## config.mk

```make
export PLATFORM = ihp-sg13g2
export DESIGN_NAME = pb_click_decoder
export DESIGN_NICKNAME = d
export VERILOG_FILES = /design/src/rtl/pb_click_decoder.sv
export SDC_FILE = /design/constraint.sdc
export NUM_CORES = 1
export LEC_CHECK = 0
export BUFFER_PORTS_ARGS = -buffer_cell sg13g2_buf_2
export CORE_ASPECT_RATIO = 2
export CORE_MARGIN = 18
export CORE_UTILIZATION = 25
export CTS_BUF_LIST = sg13g2_buf_2
export CTS_CLUSTER_SIZE = 6
export DETAILED_ROUTE_END_ITERATION = 10
export HOLD_SLACK_MARGIN = 0.05
export MAX_ROUTING_LAYER = Metal4
export PLACE_DENSITY = 0.42
export SKIP_LAST_GASP = 1
export SLEW_MARGIN = 20
export SYNTH_ARGS = -nofsm -noshare
export SYNTH_HDL_FRONTEND = slang
export SYNTH_SLANG_ARGS = --single-unit
```

## constraint.sdc

```tcl
create_clock -name clk -period 3 [get_ports clk]
set_input_delay 0.15 -clock clk [delete_from_list [all_inputs] [get_ports clk]]
set_output_delay 0.15 -clock clk [all_outputs]
set_load 0.02 [all_outputs]
```

## src/rtl/pb_click_decoder.sv

```systemverilog
// Classifies button release pulses as single or double clicks and keeps a
// wrap-around mode register: single click advances it, double click clears it.
module pb_click_decoder #(
    parameter int DBL_WIN   = 25000,
    parameter int HOLD      = 10000,
    parameter int NUM_MODES = 4,
    parameter int CNT_W     = 16,
    parameter int MODE_W    = 2
) (
    input  logic              clk,
    input  logic              rst,
    input  logic              released,
    input  logic              en,
    output logic              single_click,
    output logic              double_click,
    output logic [MODE_W-1:0] mode,
    output logic              busy
);

    localparam logic [CNT_W-1:0]  WIN_LAST  = CNT_W'(DBL_WIN);
    localparam logic [CNT_W-1:0]  HOLD_LAST = CNT_W'(HOLD);
    localparam logic [MODE_W-1:0] MODE_LAST = MODE_W'(NUM_MODES - 1);

    typedef enum logic [1:0] {
        IDLE    = 2'd0,
        WAIT2   = 2'd1,
        HOLDOFF = 2'd2
    } state_t;

    state_t           state;
    logic [CNT_W-1:0] cnt;

    function automatic logic [MODE_W-1:0] next_mode(input logic [MODE_W-1:0] m);
        return (m == MODE_LAST) ? '0 : m + MODE_W'(1);
    endfunction

    always_ff @(posedge clk or posedge rst) begin
        if (rst) begin
            state        <= IDLE;
            cnt          <= '0;
            single_click <= 1'b0;
            double_click <= 1'b0;
            mode         <= '0;
        end else begin
            single_click <= 1'b0;
            double_click <= 1'b0;
            if (!en) begin
                state <= IDLE;
                cnt   <= '0;
            end else begin
                case (state)
                    IDLE: begin
                        if (released) begin
                            state <= WAIT2;
                            cnt   <= CNT_W'(1);
                        end
                    end
                    WAIT2: begin
                        // A release on the last window cycle beats the timeout.
                        if (released) begin
                            double_click <= 1'b1;
                            mode         <= '0;
                            state        <= HOLDOFF;
                            cnt          <= CNT_W'(1);
                        end else if (cnt >= WIN_LAST) begin
                            single_click <= 1'b1;
                            mode         <= next_mode(mode);
                            state        <= IDLE;
                            cnt          <= '0;
                        end else begin
                            cnt <= cnt + CNT_W'(1);
                        end
                    end
                    HOLDOFF: begin
                        if (cnt >= HOLD_LAST) begin
                            state <= IDLE;
                            cnt   <= '0;
                        end else begin
                            cnt <= cnt + CNT_W'(1);
                        end
                    end
                    default: begin
                        state <= IDLE;
                        cnt   <= '0;
                    end
                endcase
            end
        end
    end

    assign busy = (state != IDLE);

endmodule

```

---- Word-level counts from Yosys, hierarchy flattened ----
Cells that the tools add are included.
word-level totals
  register bits after elaboration ......... 22
  bits of input ports ..................... 4
  word-level logic and storage cells ...... 42
  output and inout port bits .............. 5
operators by class
  magnitude comparators ................... 2
  multiplexer cells ....................... 22
  reductions and logical operators ........ 5
  add/sub/neg operators ................... 2
  eq/ne operators ......................... 6
operator list
  kind                                                                                   number
  16-bit two-way mux                                                                     5
  16-bit one-hot mux with 3 select lines                                                 1
  16-bit by 1-bit adder with 16-bit output, second input constant                        1
  16-bit by 14-bit greater-or-equal comparator with 1-bit output, second input constant  1
  16-bit by 15-bit greater-or-equal comparator with 1-bit output, second input constant  1
  2-bit two-way mux                                                                      8
  1-bit two-way mux                                                                      7
  3-bit != test, second input constant                                                   2
  2-bit one-hot mux with 3 select lines                                                  1
  3-bit AND reduction                                                                    2
  2-bit == test, second input constant                                                   2
  4-bit != test, second input constant                                                   1
  2-bit nonzero test                                                                     2
  2-bit by 1-bit adder with 2-bit output, second input constant                          1
  2-bit by 1-bit == test with 1-bit output, second input constant                        1
  2-bit zero test                                                                        1

---- Logic depth before layout (Yosys ltp) ----
Gate-level depths: netlist of run 1.
  depth in word-level cells ............... 5
  gate-level depth with buffers ........... 7
  depth with buffers taken out ............ 5

---- Least setup slack after synthesis of run 1 ----
Ideal clock, no wire load.
  kind .................................... register to register
  start point ............................. register cnt[4]
  end point ............................... register cnt[10]
  clock period less this slack ............ 1.013 ns
  data required time ...................... 2.881 ns
  arrival ................................. 0.894 ns
  path slack .............................. 1.987 ns
  setup time .............................. 0.119 ns
  stages on the path, launching flop included .. 7
  path through ............................ dfrbpq_1 -> o21ai_1 -> a21o_1 -> a21o_1 -> o21ai_1 -> buf_4 -> nor2_1
between the ends
  longest elaborated chain between the ends .. 5
  elaborated cells on any way between the ends .. 8
  classes of those cells .................. 1 x add/sub; 2 x order compare; 5 x mux
ends and longest elaborated chain
  what                                                                                                                               RTL line    RTL
  from (decl)                                                                                                                        31          logic [CNT_W-1:0] cnt;
  from (signal assigned)                                                                                                             71          cnt <= cnt + CNT_W'(1);
  from (signal assigned)                                                                                                             79          cnt <= cnt + CNT_W'(1);
  16-bit by 1-bit adder with 16-bit output / 16-bit by 15-bit greater-or-equal comparator with 1-bit output (equally long branches)  71, 79, 65
  16-bit two-way mux                                                                                                                 65          end else if (cnt >= WIN_LAST) begin
  16-bit two-way mux                                                                                                                 60          if (released) begin
  16-bit one-hot mux with 3 select lines (*)                                                                                         51          case (state)
  16-bit two-way mux (*)                                                                                                             47          if (!en) begin
Mark *: on every way between the ends. The rest lies on a longest branch, timed or not.
A chain may end at the register's enable or synchronous reset.

---- Worst setup path after layout of run 1 ----
  start point ............................. register state[0]
  end point ............................... register cnt[9]
between the ends
  longest elaborated chain between the ends .. 3
  elaborated cells on any way between the ends .. 6
  classes of those cells .................. 3 x eq/ne; 2 x mux; 1 x reduce/logical
ends and longest elaborated chain
  what                                         RTL line  RTL
  from (decl)                                  30        state_t state;
  from (signal assigned)                       39        state <= IDLE;
  from (signal assigned)                       48        state <= IDLE;
  from (signal assigned)                       54        state <= WAIT2;
  2-bit == test, or another cell as far along  51
  16-bit one-hot mux with 3 select lines       51
  16-bit two-way mux                           47
Parallel ways exist; a longest one is shown, timed or not.

==> results of run 1 <==
[how the worst min path moves through the flow]
stage	to	slack, ns	startpoint
6_report	double_click	0.15	released
5_1_grt	double_click	0.12	released
2_1_floorplan	cnt[0]	0.25	en
3_5_place_dp	mode[0]	0.30	mode[0]
3_3_place_gp	mode[0]	0.31	mode[0]
4_1_cts	double_click	0.14	released
[worst max-delay path: stages (launching register included)]
cell	delay, ns
dfrbpq_1	0.27
nor3_1	0.10
a21oi_1	0.35
buf_1	0.21
nand3_1	0.12
xor2_1	0.12
nor2_1	0.05
[cells in the final DEF (no fill, tap or decap), types with 4 or more instances in the layout]
cell type,netlist,routed
a21oi_1,5,5
and2_1,5,5
buf_1,0,5
buf_2,1,13
dfrbpq_1,21,21
inv_1,10,13
nand2_1,11,11
nand2b_1,4,4
nand3_1,7,7
nand4_1,4,4
nor2_1,14,14
nor3_1,4,4
o21ai_1,10,10
xor2_1,9,9
[area by class of cell]
cell class,instances,area share [%]
sequential,21,46.4
timing repair buffer,13,4.91
multi-input combinational,94,43.5
clock inverter,3,0.736
inverter,10,2.45
clock buffer,5,2.05
[kinds of logic after synthesis]
| group | after synthesis | share of synthesized area, % |
|---|---|---|
| and+or+nand+nor | 58 | 25.4 |
| AOI/OAI and AO/OA | 23 | 11.4 |
| DFF | 21 | 49.1 |
| buffers and inverters | 13 | 4.85 |
| xor gates and xnor gates | 12 | 8.32 |
| muxes | 1 | 0.867 |
[power groups by stage]
stage | Sequential [W] | Combinational, W | Clock (W)
floorplan | 0.000392 | 0.0000225 | 0
global placement | 0.000392 | 0.0000324 | 0
detailed placement | 0.000392 | 0.0000321 | 0
CTS | 0.000384 | 0.0000326 | 0.000105
global route | 0.000383 | 0.0000358 | 0.000118
finish | 0.000384 | 0.0000322 | 0.000101
[sequential cells by signal (all words and copies together), names as in the netlist]
| register | cells |
|---|---|
| cnt | 15 |
| mode | 2 |
| state | 2 |
| double_click | 1 |
| single_click | 1 |
[per-stage QoR]
step | area, sq um | instances | hold slack (ns) | total power [W]
4_1_cts | 2220 | 146 | 0.136 | 0.000521
5_1_grt | 2220 | 146 | 0.121 | 0.000537
2_1_floorplan | 2090 | 128 | 0.250 | 0.000414
6_report | 2220 | 146 | 0.147 | 0.000518
3_3_place_gp | 2160 | 138 | 0.307 | 0.000424
3_5_place_dp | 2160 | 138 | 0.296 | 0.000424
[routing by layer]
| metal | share of wire, % | global-route usage (%) | vias to the layer above |
|---|---|---|---|
| Metal4 | 5.0 | 0.145 | 0 |
| Metal5 | 0 | - | - |
| Metal1 | - | - | 489 |
| Metal2 | 64 | 11.6 | 439 |
| Metal3 | 31 | 3.87 | 28 |
[synthesized netlist by cell type, drive strengths merged]
library cell / n
a21o: 3
a21oi: 6
a221oi: 2
a22oi: 2
and2: 5
and3: 1
and4: 2
buf: 3
dfrbpq: 21
inv: 10
mux2: 1
nand2: 11
nand2b: 4
nand3: 7
nand3b: 1
nand4: 4
nor2: 14
nor2b: 2
nor3: 4
nor4: 2
o21ai: 10
or2: 1
xnor2: 3
xor2: 9
==> run metrics, run 1 <==
outcome=complete, no violations; die width=101 um; first-pass GRT wire length=6160 um; area leader, netlist=dfrbpq_1; Metal4 Wirelength=199 um; final wirelength=3960 um; Flop pwr share=74.3%; total iterations of the first detailed-routing run=4; cts-stage hold buffer count=0; Starting DRT DRC Count=88; count of cell types in the netlist=27; area taken by multi-input logic gates=963 sq um; worst slew pin tran=0.409 ns; gr ovfl total=0; CP Launch Point=state[0]; final worst path period share=44.6%; post-CTS clock slew at the launch and capture registers of the worst setup and hold paths=0.07 ns; Remaining DRCs=0; final worst slack=1.66 ns; shortest clock period the worst path allows after layout=1.34 ns; clock network latency to the later pin of the worst-skew pair=0.20 ns; initial cell density of the core=25.3%; area of all sequential standard cells=1030 sq um; number of sinks on the clock net=21; peak supply drop=1.15 mV; cell internal pwr=0.000428 W; Max Clock Skew=0.00512 ns; remaining antenna violation count after routing=0; clock buffer count from CTS=5; placer's final routability congestion estimate=0.545; HPWL Detailed=3150 um; Clock Tree Root=buf_2; area of the die=16700 sq um; vias per std cell=6.55; syn nets=132; top-area cell type share of the netlist area=49.1%; number of buffers added on ports=8; number of max-fanout violations in the final report=0; relative contribution of combinational cells to total power=6.2%; endpoint of the worst-slack reg-to-reg timing path=cnt[9]; number of instances in the synthesized netlist=128; Post-Place Worst Slack=1.69 ns; maximum clock path buffer count=2; area growth from synthesis to layout=5.89%; Min-Delay Path Class=input port to register; number of global-route vias before repair=914; pin count of the biggest net entering global routing=9; worst path arrival time=1.42 ns; worst rel slew slack=83.7%; nature of the critical path endpoint=register; Critical Path Start Type=register; floorplan row count=34; Slew Limit Fails=0; global router's overall resource usage=5.08%; number of antenna violations at the first check in global routing=0; data required time at the worst endpoint=3.09 ns; share of the core filled with cells in the final layout=26.8%; final setup vio count=0; CTS tree=built; total of max-cap violations=0; accumulated negative setup slack=0 ns; H-tree Lvls=2; reg-to-reg critical path startpoint=state[0]; length in cells of the worst reg-to-reg path=6; antenna cells=0; Fin. Hold Viols=0; layout cell share with drive strength beyond 1=11.0%; Fill cells=590; Die Span Y=165 um; power per cell area=233 nW/um^2; Resized cells post-CTS=0; Worst Path Class, Setup=register to register; worst-path fanout max=8; synthesis warning total=1; FF+latch count, synth=21; Metal3 Routed Length=1240 um; core region area=8270 sq um; sequential fraction of the synthesis area=49.1%; power spent charging and discharging nets=0.0000892 W; Static Leak=380 nW; count of nets after finishing=149; mean instance size in the synthesized netlist=16.4 sq um; Clk network pwr share=19.5%; routed len/inst=27.1 um; top area cells in the synthesized netlist=dfrbpq_1, xor2_1, nor2_1, o21ai_1, nand2_1; setup repair after global routing missed its margin=no; post-synthesis instance area=2090 sq um; post-CTS setup buffer count=0; I/O Pins=9; Metal2 layer wirelength in the final routing=2520 um; setup slack of the worst register-to-register path=1.66 ns; switching part of the total=17.2%; maximum clock frequency=747 MHz; via count=956; end of the critical path=cnt[9]; number of stages on the worst hold path=2; Tap Count=0
(Power assumes the default switching activity.)
==> run 2: changes to the inputs <==
- PLACE_DENSITY: 0.42 -> 0.43
- clock period: 3 -> 1.2 ns (I/O delays scaled with it)
==> run metrics, run 2 (same netlist as run 1, synthesis figures left out) <==
post-CTS clock slew at the launch and capture registers of the worst setup and hold paths=0.07 ns (about the same); worst slew pin tran=0.232 ns (was 0.409 ns); maximum clock frequency=880 MHz (was 747 MHz); Remaining DRCs=0 (unchanged); routed len/inst=23.5 um (was 27.1 um); Max Clock Skew=0.00495 ns (was 0.00512 ns); setup repair after global routing missed its margin=yes (was no); number of buffers added on ports=8 (unchanged); Flop pwr share=73.9% (was 74.3%); maximum clock path buffer count=2 (unchanged); dominant cell type by count on the critical path=buf_1; final worst slack=0.0632 ns (was 1.66 ns); relative contribution of combinational cells to total power=7.2% (was 6.2%); first-pass GRT wire length=6450 um (was 6160 um); die width=101 um (unchanged); gr ovfl total=0 (unchanged); Critical Path Start Type=register (unchanged); layout cell share with drive strength beyond 1=16.2% (was 11.0%); accumulated negative setup slack=0 ns (unchanged); Metal3 Routed Length=1350 um (was 1240 um); reg-to-reg critical path startpoint=cnt[5] (was state[0]); H-tree Lvls=2 (unchanged); count of nets after finishing=170 (was 149); core region area=8270 sq um (unchanged); vias per std cell=6.02 (was 6.55); Metal4 Wirelength=112 um (was 199 um); nature of the critical path endpoint=register (unchanged); antenna cells=0 (unchanged); Tap Count=0 (unchanged); origin of the worst min-delay path=en (was released); via count=1006 (was 956); largest register by flop count=cnt (unchanged); most common cell after layout, fill and taps aside=buf_1 (was dfrbpq_1); peak supply drop=2.60 mV (was 1.15 mV); Min-Delay Path Class=input port to register (unchanged); shortest clock period the worst path allows after layout=1.14 ns (was 1.34 ns); number of antenna violations at the first check in global routing=0 (unchanged); switching part of the total=16.9% (was 17.2%); CP Launch Point=cnt[5] (was state[0]); CTS tree=built (unchanged); number of max-fanout violations in the final report=0 (unchanged); remaining antenna violation count after routing=0 (unchanged); Starting DRT DRC Count=76 (was 88); final worst path period share=94.7% (was 44.6%); final wirelength=3920 um (was 3960 um); worst-path fanout max=4 (was 8); power spent charging and discharging nets=0.000220 W (was 0.0000892 W); post-route total power=0.00130 W (was 0.000518 W); I/O Pins=9 (unchanged); clock buffer count from CTS=5 (unchanged); worst path arrival time=1.21 ns (was 1.42 ns); Clock Tree Root=buf_2 (unchanged); worst rel slew slack=90.8% (was 83.7%); critical-path cell list=buf_1 -> buf_1 -> and4_1 -> buf_1 -> nand4_1 -> xor2_1 -> nor2_1 (was nor3_1 -> a21oi_1 -> buf_1 -> nand3_1 -> xor2_1 -> nor2_1); total iterations of the first detailed-routing run=4 (unchanged); power per cell area=537 nW/um^2 (was 233 nW/um^2); number of global-route vias before repair=1011 (was 914); area of the die=16700 sq um (unchanged); clock network latency to the later pin of the worst-skew pair=0.19 ns (was 0.20 ns); number of sinks on the clock net=21 (unchanged); HPWL Detailed=3060 um (was 3150 um); cell internal pwr=0.00108 W (was 0.000428 W); initial cell density of the core=25.3% (unchanged); Fin. Hold Viols=0 (unchanged); top library cells by usage in the layout, fill and taps aside=buf_1, dfrbpq_1, buf_2, inv_1, nor2_1 (was dfrbpq_1, nor2_1, inv_1, buf_2, nand2_1); Clk network pwr share=18.9% (was 19.5%); pin count of the biggest net entering global routing=9 (unchanged); placer's final routability congestion estimate=0.554 (was 0.545); share of the core filled with cells in the final layout=29.3% (was 26.8%); biggest registers after layout=cnt (15), mode (2), state (2) (unchanged); Die Span Y=165 um (unchanged); number of flip-flops under the largest register name=15 (unchanged); floorplan row count=34 (unchanged); slowest stage delay, CP=0.21 ns (was 0.35 ns); setup slack of the worst register-to-register path=0.06 ns (was 1.66 ns); Critical Path Slowest Stage Cell=dfrbpq_2 (was a21oi_1); top layer used by detailed routing=Metal4 (unchanged); Static Leak=368 nW (was 380 nW); global router's overall resource usage=5.10% (was 5.08%); data required time at the worst endpoint=1.27 ns (was 3.09 ns); outcome=complete, no violations (unchanged); Buf/Inv on CP=3 (was 1); final setup vio count=0 (unchanged); total of max-cap violations=0 (unchanged); Worst Path Class, Setup=register to register (unchanged); worst slack on hold paths=0.0827 ns (was 0.147 ns); Metal2 layer wirelength in the final routing=2460 um (was 2520 um); Post-Place Worst Slack=0.0268 ns (was 1.69 ns); crit-path leading delay family=simple AND/OR/NAND/NOR gates (was compound AO/OA/AOI/OAI gates); Slew Limit Fails=0 (unchanged); area growth from synthesis to layout=15.7% (was 5.89%)
[run 2: cell types whose count changed in the layout (fill, tap and decap cells not counted), sizes merged]
cell         previous run  this run
buf                    18        38
dlygate4sd3             0         1
[run 2: worst register-to-register path: stages, from the launching register on]
cell and delay (ns):
dfrbpq_2 0.21, buf_1 0.08, buf_1 0.11, and4_1 0.19, buf_1 0.12, nand4_1 0.14
xor2_1 0.12, nor2_1 0.06
[run 2: path summary, 6_finish.rpt]
kind,endpoint,depth (start not counted)
max,cnt[10],7
min,cnt[0],3
max reg2reg,cnt[10],7
min reg2reg,mode[0],2
max in group asynchronous,cnt[8],3
min in group asynchronous,mode[1],2
[run 2: power by group through the flow]
stage	Sequential, W	Combinational [W]	Clock, W
2_1_floorplan	0.000979	0.0000563	0
3_3_place_gp	0.000979	0.0000917	0
3_5_place_dp	0.000979	0.0000922	0
4_1_cts	0.000959	0.0000927	0.000264
5_1_grt	0.000958	0.000107	0.000298
6_report	0.000961	0.0000939	0.000245
[run 2: layout make-up]
| type | instances | area, sq um |
|---|---|---|
| fillers | 584 | 5840 |
| clock inverters | 3 | 16.3 |
| repair buffers | 34 | 301 |
| multi-input cells | 94 | 971 |
| flip-flops and latches | 21 | 1030 |
| clock buffers | 5 | 45.4 |
| inverters | 10 | 54.4 |
[run 2: metal layers]
layer,vias to the layer above,global-route usage (%)
Metal1,530,-
Metal2,456,10.6
Metal3,20,4.76
Metal4,0,0
Metal5,-,-
[run 2: repair_timing]
item	4_1_cts	5_1_grt
hold endpoints to repair	0	1
setup buffers	0	6
gates resized for setup	0	6
endpoints found under the setup margin	0	13
hold buffers	0	1
[run 2: stage by stage]
step,area [sq um],instances
floorplan,2090,128
global placement,2290,152
detailed placement,2290,152
CTS,2350,160
global route,2420,167
finish,2420,167
==> run 3: changes to the inputs <==
- GPL_TIMING_DRIVEN: default -> 0
==> run metrics, run 3 (same netlist as run 1, synthesis figures left out) <==
global router's overall resource usage=5.18% (was 5.10%); gr ovfl total=0 (unchanged); Die Span Y=165 um (unchanged); critical-path cell list=inv_1 -> nand3_1 -> a221oi_1 -> o21ai_1 -> buf_4 -> buf_16 -> nor2_2 (was buf_1 -> buf_1 -> and4_1 -> buf_1 -> nand4_1 -> xor2_1 -> nor2_1); total iterations of the first detailed-routing run=4 (unchanged); most common cell after layout, fill and taps aside=buf_1 (unchanged); biggest registers after layout=cnt (15), mode (2), state (2) (unchanged); power per cell area=532 nW/um^2 (was 537 nW/um^2); remaining antenna violation count after routing=0 (unchanged); pin count of the biggest net entering global routing=9 (unchanged); area growth from synthesis to layout=19.2% (was 15.7%); initial cell density of the core=25.3% (unchanged); antenna cells=0 (unchanged); number of antenna violations at the first check in global routing=0 (unchanged); Critical Path Slowest Stage Cell=dfrbpq_2 (unchanged); post-route total power=0.00133 W (was 0.00130 W); worst rel slew slack=90.2% (was 90.8%); number of buffers added on ports=7 (was 8); nature of the critical path endpoint=register (unchanged); via count=991 (was 1006); HPWL Detailed=2950 um (was 3060 um); number of global-route vias before repair=1017 (was 1011); share of the core filled with cells in the final layout=30.2% (was 29.3%); final setup vio count=0 (unchanged); clock buffer count from CTS=5 (unchanged); shortest clock period the worst path allows after layout=1.18 ns (was 1.14 ns); final worst path period share=98.2% (was 94.7%); area of all sequential standard cells=1050 sq um (was 1030 sq um); die width=101 um (unchanged); number of sinks on the clock net=21 (unchanged); number of flip-flops under the largest register name=15 (unchanged); floorplan row count=34 (unchanged); Remaining DRCs=0 (unchanged); Slew Limit Fails=0 (unchanged); core region area=8270 sq um (unchanged); maximum clock frequency=848 MHz (was 880 MHz); Max Clock Skew=0.00639 ns (was 0.00495 ns); H-tree Lvls=2 (unchanged); top library cells by usage in the layout, fill and taps aside=buf_1, buf_2, inv_1, dfrbpq_1, nand2_1 (was buf_1, dfrbpq_1, buf_2, inv_1, nor2_1); count of nets after finishing=166 (was 170); area taken by multi-input logic gates=1010 sq um (was 971 sq um); Worst Path Class, Setup=register to register (unchanged); vias per std cell=6.08 (was 6.02); CTS tree=built (unchanged); worst-path fanout max=8 (was 4); Tap Count=0 (unchanged); worst path arrival time=1.26 ns (was 1.21 ns); Fin. Hold Viols=0 (unchanged); clock network latency to the later pin of the worst-skew pair=0.20 ns (was 0.19 ns); post-CTS clock slew at the launch and capture registers of the worst setup and hold paths=0.06 ns (was 0.07 ns); largest register by flop count=cnt (unchanged); total of max-cap violations=0 (unchanged); first-pass GRT wire length=6440 um (was 6450 um); number of max-fanout violations in the final report=0 (unchanged); Clock Tree Root=buf_2 (unchanged); Critical Path Start Type=register (unchanged); peak supply drop=2.45 mV (was 2.60 mV); area of the die=16700 sq um (unchanged); data required time at the worst endpoint=1.28 ns (was 1.27 ns); outcome=complete, no violations (unchanged); Starting DRT DRC Count=55 (was 76); Fill cells=583 (was 584); maximum clock path buffer count=2 (unchanged); final wirelength=4060 um (was 3920 um); Static Leak=365 nW (was 368 nW); Min-Delay Path Class=input port to register (unchanged); routed len/inst=24.9 um (was 23.5 um); I/O Pins=9 (unchanged); placer's final routability congestion estimate=0.554 (about the same); worst slew pin tran=0.246 ns (was 0.232 ns); layout cell share with drive strength beyond 1=25.8% (was 16.2%); setup repair after global routing missed its margin=yes (unchanged); slowest stage delay, CP=0.23 ns (was 0.21 ns)
[run 3: per-layer routing]
| metal | routed length (um) | GRT usage, % | up-vias |
|---|---|---|---|
| Metal5 | 0 | - | - |
| Metal4 | 85 | 0 | 0 |
| Metal3 | 1440 | 4.85 | 17 |
| Metal2 | 2540 | 10.8 | 453 |
| Metal1 | - | - | 521 |
[run 3: path summary, 6_finish.rpt]
kind	start	to	slack [ns]	depth (start not counted)
hold / removal	en	state[1]	0.08	2
max in group asynchronous	rst	cnt[1]	0.70	4
setup reg to reg	state[0]	cnt[3]	0.02	7
hold reg to reg	mode[0]	mode[0]	0.31	2
setup / recovery	state[0]	cnt[3]	0.02	7
min in group asynchronous	rst	single_click	0.18	3
[run 3: worst max-delay path, delay by kind of cell, from the launching register on]
kind / cells / cell delay [ns]
flops: 1 / 0.23
buf+inv: 3 / 0.31
simple gates: 2 / 0.17
compound gates: 2 / 0.35
[run 3: area by class of cell]
cell class	count	area share, %
Clock inverter	3	0.655
Inverter	10	2.18
Multi-Input combinational cell	94	40.6
Clock buffer	5	1.82
Timing Repair Buffer	27	11.0
Sequential cell	21	41.9
Buffer	3	1.89
[run 3: stage by stage]
| stage | cells | setup WS (ns) | hold WS, ns | cell area [sq um] | TNS [ns] |
|---|---|---|---|---|---|
| final | 163 | 0.0212 | 0.0848 | 2490 | 0 |
| after global routing | 163 | -0.0507 | 0.0525 | 2490 | -0.475 |
| after CTS | 159 | 0.00813 | 0.0662 | 2370 | 0 |
| after global placement | 135 | -0.0786 | 0.223 | 2160 | -0.740 |
| after floorplan | 128 | 0.187 | 0.160 | 2090 | 0 |
| after detailed placement | 142 | -0.237 | 0.231 | 2210 | -2.00 |
[run 3: what timing repair did]
action                                  in CTS  in global routing
pin swaps                                    4                 14
hold endpoints to repair                     1                  0
setup buffers                                8                  4
gates resized for setup                     10                 18
cloned                                       0                  0
endpoints found under the setup margin      12                 13
hold buffers                                 1                  0
[run 3: power by group]
part,total (W),internal [W],switching (W)
combinational,0.000112,0.0000505,0.0000618
clock,0.000249,0.0000909,0.000157
sequential,0.000966,0.000955,0.0000111
